===== src/rtl/dds_sweep_ctrl.sv =====
// Frequency-sweep controller for a DDS phase accumulator.
// Steps freq_cntrl from f_start toward f_stop by f_step, holding each value for dwell+1
// cycles. Supports a one-shot up-sweep or a continuous triangle sweep. Configuration is
// latched at start so inputs may change freely while a sweep runs.
module dds_sweep_ctrl #(
  parameter int unsigned FW = 16,
  parameter int unsigned DW = 16
) (
  input  logic          clk,
  input  logic          res_n,
  input  logic          start,
  input  logic          stop,
  input  logic          mode,
  input  logic [FW-1:0] f_start,
  input  logic [FW-1:0] f_stop,
  input  logic [FW-1:0] f_step,
  input  logic [DW-1:0] dwell,
  output logic [FW-1:0] freq_cntrl,
  output logic          busy,
  output logic          done,
  output logic          dir
);

  typedef enum logic [1:0] {StIdle, StUp, StDown} state_e;

  state_e        state_q, state_d;
  logic [FW-1:0] freq_q, freq_d;
  logic [DW-1:0] cnt_q, cnt_d;
  logic          done_q, done_d;
  logic          busy_q, busy_d;
  logic          dir_q, dir_d;

  // Latched sweep configuration
  logic          mode_q, mode_d;
  logic [FW-1:0] fstart_q, fstart_d;
  logic [FW-1:0] fstop_q, fstop_d;
  logic [FW-1:0] fstep_q, fstep_d;
  logic [DW-1:0] dwell_q, dwell_d;

  logic [FW:0]   sum;
  logic [FW-1:0] diff;
  logic [FW-1:0] up_next;
  logic [FW-1:0] dn_next;
  logic          expire;

  // Saturating step arithmetic: sum in FW+1 bits so it never wraps, difference checked for
  // underflow before use.
  always_comb begin
    sum     = {1'b0, freq_q} + {1'b0, fstep_q};
    diff    = freq_q - fstep_q;
    up_next = (sum >= {1'b0, fstop_q}) ? fstop_q : sum[FW-1:0];
    dn_next = ((freq_q < fstep_q) || (diff < fstart_q)) ? fstart_q : diff;
    expire  = (cnt_q == dwell_q);
  end

  // Next-state and output logic
  always_comb begin
    state_d  = state_q;
    freq_d   = freq_q;
    cnt_d    = cnt_q;
    done_d   = 1'b0;
    mode_d   = mode_q;
    fstart_d = fstart_q;
    fstop_d  = fstop_q;
    fstep_d  = fstep_q;
    dwell_d  = dwell_q;

    unique case (state_q)
      StIdle: begin
        // stop wins over start, leaving everything untouched
        if (start && !stop) begin
          mode_d   = mode;
          fstart_d = f_start;
          fstop_d  = f_stop;
          fstep_d  = f_step;
          dwell_d  = dwell;
          freq_d   = f_start;
          cnt_d    = '0;
          if ((f_step == '0) || (f_stop <= f_start)) begin
            done_d = 1'b1;
          end else begin
            state_d = StUp;
          end
        end
      end
      StUp: begin
        if (stop) begin
          state_d = StIdle;
          cnt_d   = '0;
        end else if (expire) begin
          cnt_d = '0;
          if (freq_q < fstop_q) begin
            freq_d = up_next;
          end else if (mode_q) begin
            state_d = StDown;
            freq_d  = dn_next;
          end else begin
            state_d = StIdle;
            done_d  = 1'b1;
          end
        end else begin
          cnt_d = cnt_q + DW'(1);
        end
      end
      StDown: begin
        if (stop) begin
          state_d = StIdle;
          cnt_d   = '0;
        end else if (expire) begin
          cnt_d = '0;
          if (freq_q > fstart_q) begin
            freq_d = dn_next;
          end else begin
            // freq_q equals fstart_q here, so up_next is min(f_start+f_step, f_stop)
            state_d = StUp;
            freq_d  = up_next;
          end
        end else begin
          cnt_d = cnt_q + DW'(1);
        end
      end
      default: state_d = StIdle;
    endcase

    busy_d = (state_d != StIdle);
    dir_d  = (state_d == StDown);
  end

  // State and output registers with asynchronous reset
  always_ff @(posedge clk or negedge res_n) begin
    if (!res_n) begin
      state_q  <= StIdle;
      freq_q   <= '0;
      cnt_q    <= '0;
      done_q   <= 1'b0;
      busy_q   <= 1'b0;
      dir_q    <= 1'b0;
      mode_q   <= 1'b0;
      fstart_q <= '0;
      fstop_q  <= '0;
      fstep_q  <= '0;
      dwell_q  <= '0;
    end else begin
      state_q  <= state_d;
      freq_q   <= freq_d;
      cnt_q    <= cnt_d;
      done_q   <= done_d;
      busy_q   <= busy_d;
      dir_q    <= dir_d;
      mode_q   <= mode_d;
      fstart_q <= fstart_d;
      fstop_q  <= fstop_d;
      fstep_q  <= fstep_d;
      dwell_q  <= dwell_d;
    end
  end

  assign freq_cntrl = freq_q;
  assign busy       = busy_q;
  assign done       = done_q;
  assign dir        = dir_q;

endmodule


===== config.mk =====
export PLATFORM = ihp-sg13g2
export DESIGN_NAME = dds_sweep_ctrl
export DESIGN_NICKNAME = d
export VERILOG_FILES = /design/src/rtl/dds_sweep_ctrl.sv
export SDC_FILE = /design/constraint.sdc
export NUM_CORES = 1
export LEC_CHECK = 0
export ABC_AREA = 1
export BUFFER_PORTS_ARGS = -buffer_cell sg13g2_buf_4
export CAP_MARGIN = 20
export CELL_PAD_IN_SITES_DETAIL_PLACEMENT = 1
export CELL_PAD_IN_SITES_GLOBAL_PLACEMENT = 2
export CORE_ASPECT_RATIO = 0.7
export CORE_MARGIN = 22
export CORE_UTILIZATION = 37
export CTS_BUF_LIST = sg13g2_buf_4 sg13g2_buf_8
export CTS_CLUSTER_DIAMETER = 30
export DETAILED_ROUTE_END_ITERATION = 8
export PLACE_DENSITY = 0.81
export SLEW_MARGIN = 20
export SYNTH_ARGS = -nofsm -noshare
export SYNTH_HDL_FRONTEND = slang
export SYNTH_SLANG_ARGS = --single-unit

===== constraint.sdc =====
create_clock -name clk -period 2.8 [get_ports clk]
set_clock_uncertainty 0.05 [all_clocks]
set_input_delay 0 -clock clk [delete_from_list [all_inputs] [get_ports clk]]
set_output_delay 0 -clock clk [all_outputs]
set_load 0.05 [all_outputs]

# ---- Word level (Yosys, flattened, before mapping)
# Cells that the tools add are included.
dict set report word_totals {
  ff_bits 102
  input_bits 69
  out_inout_bits 19
  wordCells 75
}
dict set report op_classes {
  n_addsub 3
  n_lt_le_gt_ge 6
  n_eq_ne 10
  mux 32
  n_reduce_logical 13
}
# cell n
set ops {}
lappend ops {{16-bit 2-to-1 mux} 13}
lappend ops {{16-bit less-than comparator} 3}
lappend ops {{16-bit one-hot mux with 3 select lines} 1}
lappend ops {{16-bit one-hot mux with 2 select lines} 1}
lappend ops {{2-bit 2-to-1 mux} 9}
lappend ops {{16-bit by 16-bit adder with 17-bit output} 1}
lappend ops {{17-bit by 16-bit >= comparator with 1-bit output} 1}
lappend ops {{16-bit by 1-bit adder with 16-bit output, second input constant} 1}
lappend ops {{16-bit equality test} 1}
lappend ops {{16-bit > comparator} 1}
lappend ops {{16-bit <= comparator} 1}
lappend ops {{16-bit logical NOT} 1}
lappend ops {{16-bit subtractor} 1}
lappend ops {{2-bit inequality test, second input constant} 5}
lappend ops {{7-bit AND reduction} 1}
lappend ops {{1-bit 2-to-1 mux} 6}
lappend ops {{2-bit one-hot mux with 3 select lines} 1}
lappend ops {{2-bit equality test, second input constant} 2}
lappend ops {{2-bit AND reduction} 2}
lappend ops {{2-bit nonzero test} 2}
lappend ops {{3-bit inequality test, second input constant} 1}
lappend ops {{3-bit nonzero test} 1}
lappend ops {{2-bit by 1-bit equality test with 1-bit output, second input constant} 1}
lappend ops {{2-bit logical NOT} 1}
lappend ops {{other kinds (5)} 6}

# ---- Logic depth before layout (Yosys ltp)
# Gate-level depths: netlist of run 1.
dict set report logic_depth {
  ltp_word 9
  mapped_depth 38
  depth_no_buf 36
}

# ---- Worst setup path before layout of run 1
# No wires, ideal clock.
dict set report synth_timing {
  kind {register to register}
  from {register freq_q[1] (netlist: freq_cntrl[1])}
  to {register freq_q[11] (netlist: freq_cntrl[11])}
  setup_time_ps 121
  t_arrival_ps 2531
  required_time_ps 2629
  slack_ps 98
  stages_incl_launch_ff 30
  n_path_buf 3
  period_less_slack_ps 2702
  path_cell_list {dfrbpq_1 > buf_8 > xnor2_1 > o21ai_1 > nand2_1 > o21ai_1 > nand2_2 > nand3_1 > nand3_1 > nand3_1 > nand3_1 > nand2b_2 > nand3_1 > nand2b_2 > nand3_1 > nand2b_2 > nand3_1 > nand2b_2 > nand3_1 > nand2_2 > inv_1 > a21oi_2 > nand3_1 > buf_8 > inv_8 > buf_16 > nor2_2 > nor2_2 > nor2_2 > a21oi_2}
}
dict set report synth_between {
  elab_chain_len 9
  word_cells_on_any_way 20
  classes_between {add/sub: 2; order compare: 5; eq/ne: 1; mux: 10; reduce/logical: 2}
}
# element line_no
set synth_lines {}
lappend synth_lines {{start, declared} 27} ;# logic [FW-1:0] freq_q, freq_d;
lappend synth_lines {{start signal, assigned} 145} ;# freq_q <= freq_d;
lappend synth_lines {{16-bit subtractor} 50} ;# diff = freq_q - fstep_q;
lappend synth_lines {{16-bit less-than comparator} 52} ;# dn_next = ((freq_q < fstep_q) || (diff < fstart_q)) ? fstart_q : diff;
lappend synth_lines {{1-bit logical OR} 52}
lappend synth_lines {{16-bit 2-to-1 mux} 52}
lappend synth_lines {{16-bit 2-to-1 mux} 94} ;# end else if (mode_q) begin
lappend synth_lines {{16-bit 2-to-1 mux} 92} ;# if (freq_q < fstop_q) begin
lappend synth_lines {{16-bit 2-to-1 mux} 90} ;# end else if (expire) begin
lappend synth_lines {{16-bit 2-to-1 mux} 87} ;# if (stop) begin
lappend synth_lines {{16-bit one-hot mux with 3 select lines} 68} ;# unique case (state_q)
# Several ways; a longest one is shown, not always the timed one. The select of a mux whose other input is x is not followed.
# A chain may end at the register's enable or synchronous reset.

# ---- Worst setup path in the final report of run 1
dict set report layout_timing {
  from {register fstep_q[1]}
  to {register freq_q[4] (netlist: freq_cntrl[4])}
}
dict set report layout_between {
  elab_chain_len 9
  word_cells_on_any_way 16
  classes_between {add/sub: 2; order compare: 3; mux: 10; reduce/logical: 1}
}
# element line_no
set layout_lines {}
lappend layout_lines {{start, declared} 37} ;# logic [FW-1:0] fstep_q, fstep_d;
lappend layout_lines {{start signal, assigned} 153} ;# fstep_q <= fstep_d;
lappend layout_lines {{16-bit subtractor} 50}
lappend layout_lines {{16-bit less-than comparator} 52}
lappend layout_lines {{1-bit logical OR} 52}
lappend layout_lines {{16-bit 2-to-1 mux} 52}
lappend layout_lines {{16-bit 2-to-1 mux} 94}
lappend layout_lines {{16-bit 2-to-1 mux} 92}
lappend layout_lines {{16-bit 2-to-1 mux} 90}
lappend layout_lines {{16-bit 2-to-1 mux} 87}
lappend layout_lines {{16-bit one-hot mux with 3 select lines *} 68}
# Mark *: on every way between the ends. The rest lies on a longest branch, timed or not. The select of a mux whose other input is x is not followed.

==> results of run 1 <==
==> power by group through the flow <==
stage	Sequential, uW	Combinational, uW	Clock [uW]
final	2550	3830	869
after CTS	2540	3520	890
after global routing	2580	4220	941
after floorplan	2610	2170	0
after detailed placement	2560	3410	0
after global placement	2560	3350	0
==> cell families after synthesis <==
family / Yosys count / synth area share (%)
and+or+nand+nor: 584 / 35.92
buffers and inverters: 195 / 9.329
AOI/OAI and AO/OA: 174 / 12.64
DFF: 101 / 36.66
xor gates and xnor gates: 32 / 3.441
muxes: 15 / 2.016
==> cell type report <==
type / count / area, um^2
flip-flops and latches: 101 / 4953
inverters: 146 / 825.6
clock inverters: 11 / 59.88
repair buffers: 264 / 3426
fillers: 2645 / 19120
multi-input cells: 805 / 7408
clock buffers: 17 / 401.0
==> placed cells by master (no fill, tap or decap), drive strengths merged <==
cell	count
nor4	9
buf	214
nor3	20
and3	1
nand3	76
a21o	1
nor2	174
nand4	24
xnor2	27
a22oi	24
a221oi	4
inv	157
dfrbpq	101
or2	1
and2	3
o21ai	65
nand3b	5
xor2	5
mux2	15
a21oi	80
nand2b	20
nand2	245
nor2b	6
dlygate4sd3	67
==> through the flow <==
step	cells	hold slack (ns)	worst slack, ns	total power [uW]
floorplan	1101	0.04701	0.09767	4780
CTS	1330	0.02365	-0.0007225	6953
detailed placement	1231	0.1370	-0.02560	5974
global placement	1231	0.1365	0.004267	5911
global route	1344	0.04953	-0.1885	7740
finish	1344	0.05442	0.02748	7244
==> layer usage <==
metal	up-vias	part of all wire, %	GRT usage, %
Metal2	3507	48	20.06
Metal4	0	1.4	0
Metal3	75	50	16.66
Metal1	4113	-	-
Metal5	-	0	0
==> worst min-delay path: stages <==
cell and delay (ns):
buf_4 0.06, nor2b_1 0.07, nand2_1 0.05, inv_1 0.04
nand2_1 0.04, o21ai_1 0.05
==> registers in the layout, summed over array words and instances (netlist names) <==
name / cells
state_q: 1
fstart_q: 16
mode_q: 1
dwell_q: 16
dir: 1
busy: 1
freq_cntrl: 16
fstop_q: 16
done: 1
cnt_q: 16
fstep_q: 16
==> Yosys cell counts, drive strengths merged <==
library cell / count
xor2: 5
a22oi: 24
a21o: 1
a21oi: 80
xnor2: 27
buf: 49
o21ai: 65
nor3: 20
a221oi: 4
mux2: 15
and2: 3
and3: 1
nand4: 24
nand3b: 5
nand2b: 20
nor2: 174
nor4: 9
inv: 146
dfrbpq: 101
nand2: 245
or2: 1
nand3: 76
nor2b: 6
==> worst max-delay path by stage <==
stage / start / to / slack (ns)
2_1_floorplan: freq_cntrl[1] / freq_cntrl[11] / 0.1
3_3_place_gp: freq_cntrl[0] / freq_cntrl[7] / 0.004
3_5_place_dp: freq_cntrl[0] / freq_cntrl[7] / -0.03
4_1_cts: freq_cntrl[1] / freq_cntrl[15] / -0.0007
5_1_grt: fstep_q[1] / freq_cntrl[12] / -0.19
6_report: fstep_q[1] / freq_cntrl[4] / 0.03
==> repair_timing <==
action | 4_1_cts | 5_1_grt
hold buffers | 67 | 0
resized for setup | 2 | 51
gates cloned | 0 | 0
setup endpoints to repair | 4 | 16
setup buffers | 4 | 14
hold endpoints to repair | 69 | 0
pin swaps | 0 | 35
==> impl_metrics.json, run 1 <==
{
  "status": "finished, violations left",
  "violations": "max-fanout violations",
  "die_h_um": 203.8,
  "hold_viol_final": 0,
  "clkTransAtPathRegs_ns": 0.03,
  "io_pins": 88,
  "cpMaxStageDelayCell": "dfrbpq_2",
  "slew_headroom_pct": 70.80,
  "leakage_uw": 1.171,
  "diodes": 0,
  "post_synth_num_cell_types": 32,
  "taps": 0,
  "critPathMaxFanout": 7,
  "maxCapViolCount": 0,
  "r2r-start": "fstep_q[1]",
  "p_clk_share_pct": 12.0,
  "htree_levels": 4,
  "fin_util_pct": 47.17,
  "period_share_pct": 99.02,
  "worst_setup_path_end_kind": "flip-flop",
  "synth_top_area_share_pct": 36.66,
  "vias": 7695,
  "cp.depth": 30,
  "yosysTopAreaCell": "dfrbpq_1",
  "drive_gt1_share_pct": 17.49,
  "slew_violations": 0,
  "worst-slew-pin-transition_ns": 0.7322,
  "fin_crit_ns": 2.773,
  "syn2layout_area_growth_pct": 26.48,
  "cts_sinks": 101,
  "cp_top_family": "simple AND/OR/NAND/NOR gates",
  "p_per_area_nw_per_um2": 424.3,
  "grt_remaining_overflow": 0,
  "switching_power_uw": 2910,
  "hold_end": "done",
  "clock.fmax_mhz": 360.7,
  "synth_area_leaders": "dfrbpq_1 (37%), nand2_1 (12%), nor2_1 (7.9%)",
  "grt_util_all_layers_pct": 9.109,
  "worst_ep_required_time_ns": 2.85,
  "start_util_pct": 37.29,
  "worstSkewPairLatency_ns": 0.24,
  "cp_num_buf_inv": 2,
  "postSynthAreaPerCell_um2": 12.26,
  "routed_wl_um": 37760,
  "finalSetupTns_ns": 0,
  "rows": 42,
  "gp_congestion": 0.4999,
  "hp-start": "start",
  "cts_made_buffers": 17,
  "wl_metal2_um": 18250,
  "nNetsFinal": 1404,
  "hold_class": "input port to flip-flop",
  "dieArea_um2": 55500,
  "metal4_wirelength_um": 522,
  "p_int_uw": 4332,
  "coreArea_um2": 36200,
  "io_buffers": 87,
  "dpl_cell_area_um2": 15140,
  "critPathKind": "flip-flop to flip-flop",
  "ant_nets": 0,
  "dr_wl_metal3_um": 18980,
  "switching_share_pct": 40.18,
  "viasPerCell": 5.725,
  "critical_path_arrival_ns": 2.82,
  "drtIter0Drc": 275,
  "crit_path_frequent_cell": "nand3_1",
  "setup_viol": 0,
  "start_kind": "flip-flop",
  "drtPass1Iterations": 4,
  "ys_seq_area_share_pct": 36.66,
  "netlist_instances": 1101,
  "yosys_register_bits": 101,
  "clockRootBuffer": "buf_8",
  "clock_path_buffers": 2,
  "irDropWorstVdd_mv": 7.935,
  "cts_tree": "built",
  "drc_errors": 0,
  "reg2reg_depth": 30,
  "r2r_end": "freq_cntrl[4]",
  "pwr-share-comb_pct": 52.8,
  "yosysWarnings": 1,
  "synth_area_um2": 13500,
  "dpl.hpwl_um": 30510,
  "grt_pass1_vias": 8454,
  "die_x_um": 272.3,
  "hold-path-cell-count": 6,
  "grt_pass1_wl_um": 58000,
  "rsz0062_at_grt": "true",
  "final_cell_area_um2": 17070,
  "drv_fanout": 1,
  "p_seq_share_pct": 35.2,
  "post_drt_wl_per_cell_um": 28.09,
  "r2r_slack_ns": 0.03,
  "max_stage_delay_ns": 0.19,
  "grt_max_degree": 17,
  "grt_antenna_before_repair": 0,
  "synthesis.nets": 1170
}
Power figures use the tool's default switching activity.
==> run 2: changes to the inputs <==
--- a/config.mk
+++ b/config.mk
@@ -5,18 +5,17 @@
 export SDC_FILE = /design/constraint.sdc
 export NUM_CORES = 1
 export LEC_CHECK = 0
-export ABC_AREA = 1
 export BUFFER_PORTS_ARGS = -buffer_cell sg13g2_buf_4
 export CAP_MARGIN = 20
 export CELL_PAD_IN_SITES_DETAIL_PLACEMENT = 1
 export CELL_PAD_IN_SITES_GLOBAL_PLACEMENT = 2
-export CORE_ASPECT_RATIO = 0.7
+export CORE_ASPECT_RATIO = 1.5
 export CORE_MARGIN = 22
-export CORE_UTILIZATION = 37
+export CORE_UTILIZATION = 35
 export CTS_BUF_LIST = sg13g2_buf_4 sg13g2_buf_8
 export CTS_CLUSTER_DIAMETER = 30
 export DETAILED_ROUTE_END_ITERATION = 8
-export PLACE_DENSITY = 0.81
+export PLACE_DENSITY = 0.74
 export SLEW_MARGIN = 20
 export SYNTH_ARGS = -nofsm -noshare
 export SYNTH_HDL_FRONTEND = slang
==> impl_metrics.json, run 2 <==
{
  "status": "finished, violations left",
  "violations": "max-fanout violations, negative setup slack",
  "die_h_um": 311.0,
  "synth_area_um2": 16630,
  "yosysWarnings": 1,
  "cp_top_family": "simple AND/OR/NAND/NOR gates",
  "synth_top_area_share_pct": 29.76,
  "routed_wl_um": 53410,
  "post_drt_wl_per_cell_um": 31.34,
  "drtIter0Drc": 700,
  "gp_congestion": 0.5205,
  "start_util_pct": 35.39,
  "dpl_cell_area_um2": 19390,
  "post-place-ws_ns": -0.3591,
  "leakage_uw": 1.550,
  "htree_levels": 4,
  "coreArea_um2": 46990,
  "maxCapViolCount": 0,
  "path_cells": "buf_2 -> a221oi_1 -> buf_2 -> a221oi_1 -> buf_2 -> a22oi_1 -> buf_2 -> buf_1 -> nand2_1 -> and4_1 -> or4_1 -> buf_1 -> a22oi_1 -> or3_1 -> nor3_1 -> or4_1 -> a21o_2 -> nand2_1 -> buf_8 -> nand3_1 -> a221oi_1",
  "clockRootBuffer": "buf_8",
  "worst-slew-pin-transition_ns": 0.7076,
  "postSynthAreaPerCell_um2": 12.92,
  "fin_crit_ns": 3.100,
  "max_stage_delay_ns": 0.26,
  "hold_viol_final": 0,
  "hold_class": "input port to flip-flop",
  "drc_errors": 0,
  "drtPass1Iterations": 5,
  "cts_tree": "built",
  "nNetsFinal": 1764,
  "seq_area_um2": 4955,
  "io_pins": 88,
  "ant_nets": 0,
  "grt_antenna_before_repair": 0,
  "stdcell_count": 1704,
  "start_kind": "flip-flop",
  "syn2layout_area_growth_pct": 29.12,
  "synth_area_leaders": "dfrbpq_1 (30%), o21ai_1 (9.3%), nand2_1 (7.0%)",
  "drive_gt1_share_pct": 13.44,
  "setup_viol": 15,
  "rsz0062_at_grt": "true",
  "dpl.hpwl_um": 43300,
  "clkTransAtPathRegs_ns": 0.04,
  "grt_pass1_vias": 10930,
  "worst_slack_ns": -0.2996,
  "synthesis.nets": 1356,
  "cts_made_buffers": 17,
  "final_cell_area_um2": 21470,
  "viasPerCell": 6.440,
  "cp_num_buf_inv": 7,
  "synth_commonest_cells": "o21ai_1 (171), nand2_1 (160), dfrbpq_1 (101)",
  "grt_remaining_overflow": 0,
  "clock_path_buffers": 2,
  "fillers": 3510,
  "layout_commonest_cell": "buf_1",
  "ys_seq_area_share_pct": 29.76,
  "critical_path_arrival_ns": 3.15,
  "critPathMaxFanout": 4,
  "yosysTopAreaCell": "dfrbpq_1",
  "slew_headroom_pct": 71.78,
  "die_x_um": 222.0,
  "io_buffers": 87,
  "worstSkewPairLatency_ns": 0.24,
  "multi_input_area_um2": 10380,
  "p_per_area_nw_per_um2": 467.0,
  "cpMaxStageDelayCell": "or4_1",
  "cts_sinks": 101,
  "fin_util_pct": 45.69,
  "mostFrequentLayoutCells": "buf_1 (266), o21ai_1 (171), nand2_1 (158)",
  "irDropWorstVdd_mv": 8.161,
  "synth.most_common_cell": "o21ai_1",
  "clock.fmax_mhz": 322.6,
  "drv_fanout": 1,
  "dieArea_um2": 69020,
  "grt_pass1_wl_um": 80130,
  "yosys_register_bits": 101,
  "crit_path_frequent_cell": "buf_2",
  "slew_violations": 0,
  "taps": 0,
  "period_share_pct": 110.7,
  "grt_max_degree": 17,
  "placed_cells": 1569,
  "rows": 70,
  "post_synth_num_cell_types": 40,
  "vias": 10973,
  "critPathKind": "flip-flop to flip-flop",
  "grt_util_all_layers_pct": 10.31,
  "diodes": 0,
  "synth-main-ff-cell": "dfrbpq_1",
  "worst_ep_required_time_ns": 2.85,
  "worst_setup_path_end_kind": "flip-flop",
  "netlist_instances": 1287
}
## run 2: changes by cell type after synthesis, sizes merged, moves of 22 or more
| cell | delta |
|---|---|
| a21o | +26 |
| a21oi | +25 |
| a221oi | +51 |
| and2 | +31 |
| buf | +53 |
| inv | -73 |
| mux2 | +22 |
| nand2 | -82 |
| nand3 | -39 |
| nor2 | -81 |
| nor3 | +25 |
| o21ai | +106 |
## run 2: final cells by class
cell class / count / area share, %
repair buffers: 491 / 24.55
multi-input cells: 1011 / 48.34
inverters: 73 / 1.884
clock buffers: 17 / 1.867
flip-flops and latches: 101 / 23.08
clock inverters: 11 / 0.2789
## run 2: worst min-delay path, cell delays in order
cell and delay [ns]:
buf_4 0.06, nor2b_1 0.08, nor2b_1 0.06, a21oi_1 0.05
inv_1 0.07, mux2_1 0.10
## run 2: timing repair
item / CTS / global route
setup endpoints to repair: 16 / 16
pin swaps: 35 / 29
gates resized for setup: 22 / 16
hold endpoints to repair: 71 / 0
setup buffers: 37 / 11
hold buffers: 67 / 0
## run 2: logic make-up (layout without fill, tap and decap cells)
logic type	count (synthesis)	count (layout)	share of synthesized area, %
xor gates and xnor gates	63	63	5.499
DFF	101	101	29.76
and+or+nand+nor	529	529	28.37
muxes	37	37	4.037
buffers and inverters	175	592	8.413
AOI/OAI and AO/OA	382	382	23.92
## run 2: path summary, 6_finish.rpt
kind	cells after the start	slack, ns	from	end
hold / removal	6	0.17	start	cnt_q[0]
min in group asynchronous	2	0.31	res_n	cnt_q[1]
hold reg to reg	2	0.27	cnt_q[8]	cnt_q[8]
setup / recovery	21	-0.30	freq_cntrl[1]	freq_cntrl[0]
setup reg to reg	21	-0.30	freq_cntrl[1]	freq_cntrl[0]
max in group asynchronous	5	1.57	res_n	fstep_q[5]
## run 2: routing by layer
layer   up-vias  track usage (%)  wire length [um]
Metal5        -                0                48
Metal4        4           0.5497              3033
Metal3      348            13.40             19440
Metal2     5187            28.95             30890
Metal1     5434                -                 -
## run 2: stage by stage
step | hold slack [ns] | setup TNS [ns] | power, uW
after floorplan | 0.01263 | 0 | 6221
after global placement | 0.1161 | -3.975 | 8577
after detailed placement | 0.1192 | -4.705 | 8669
final | 0.1712 | -3.876 | 10030
after CTS | 0.1347 | -2.703 | 9915
after global routing | 0.1481 | -7.332 | 10740
## run 2: power by group
| part | internal, uW | total, uW | switching, uW |
|---|---|---|---|
| registers | 2340 | 2620 | 273 |
| logic | 2870 | 6530 | 3660 |
| clock network | 456 | 878 | 421 |
| total | 5670 | 10000 | 4350 |
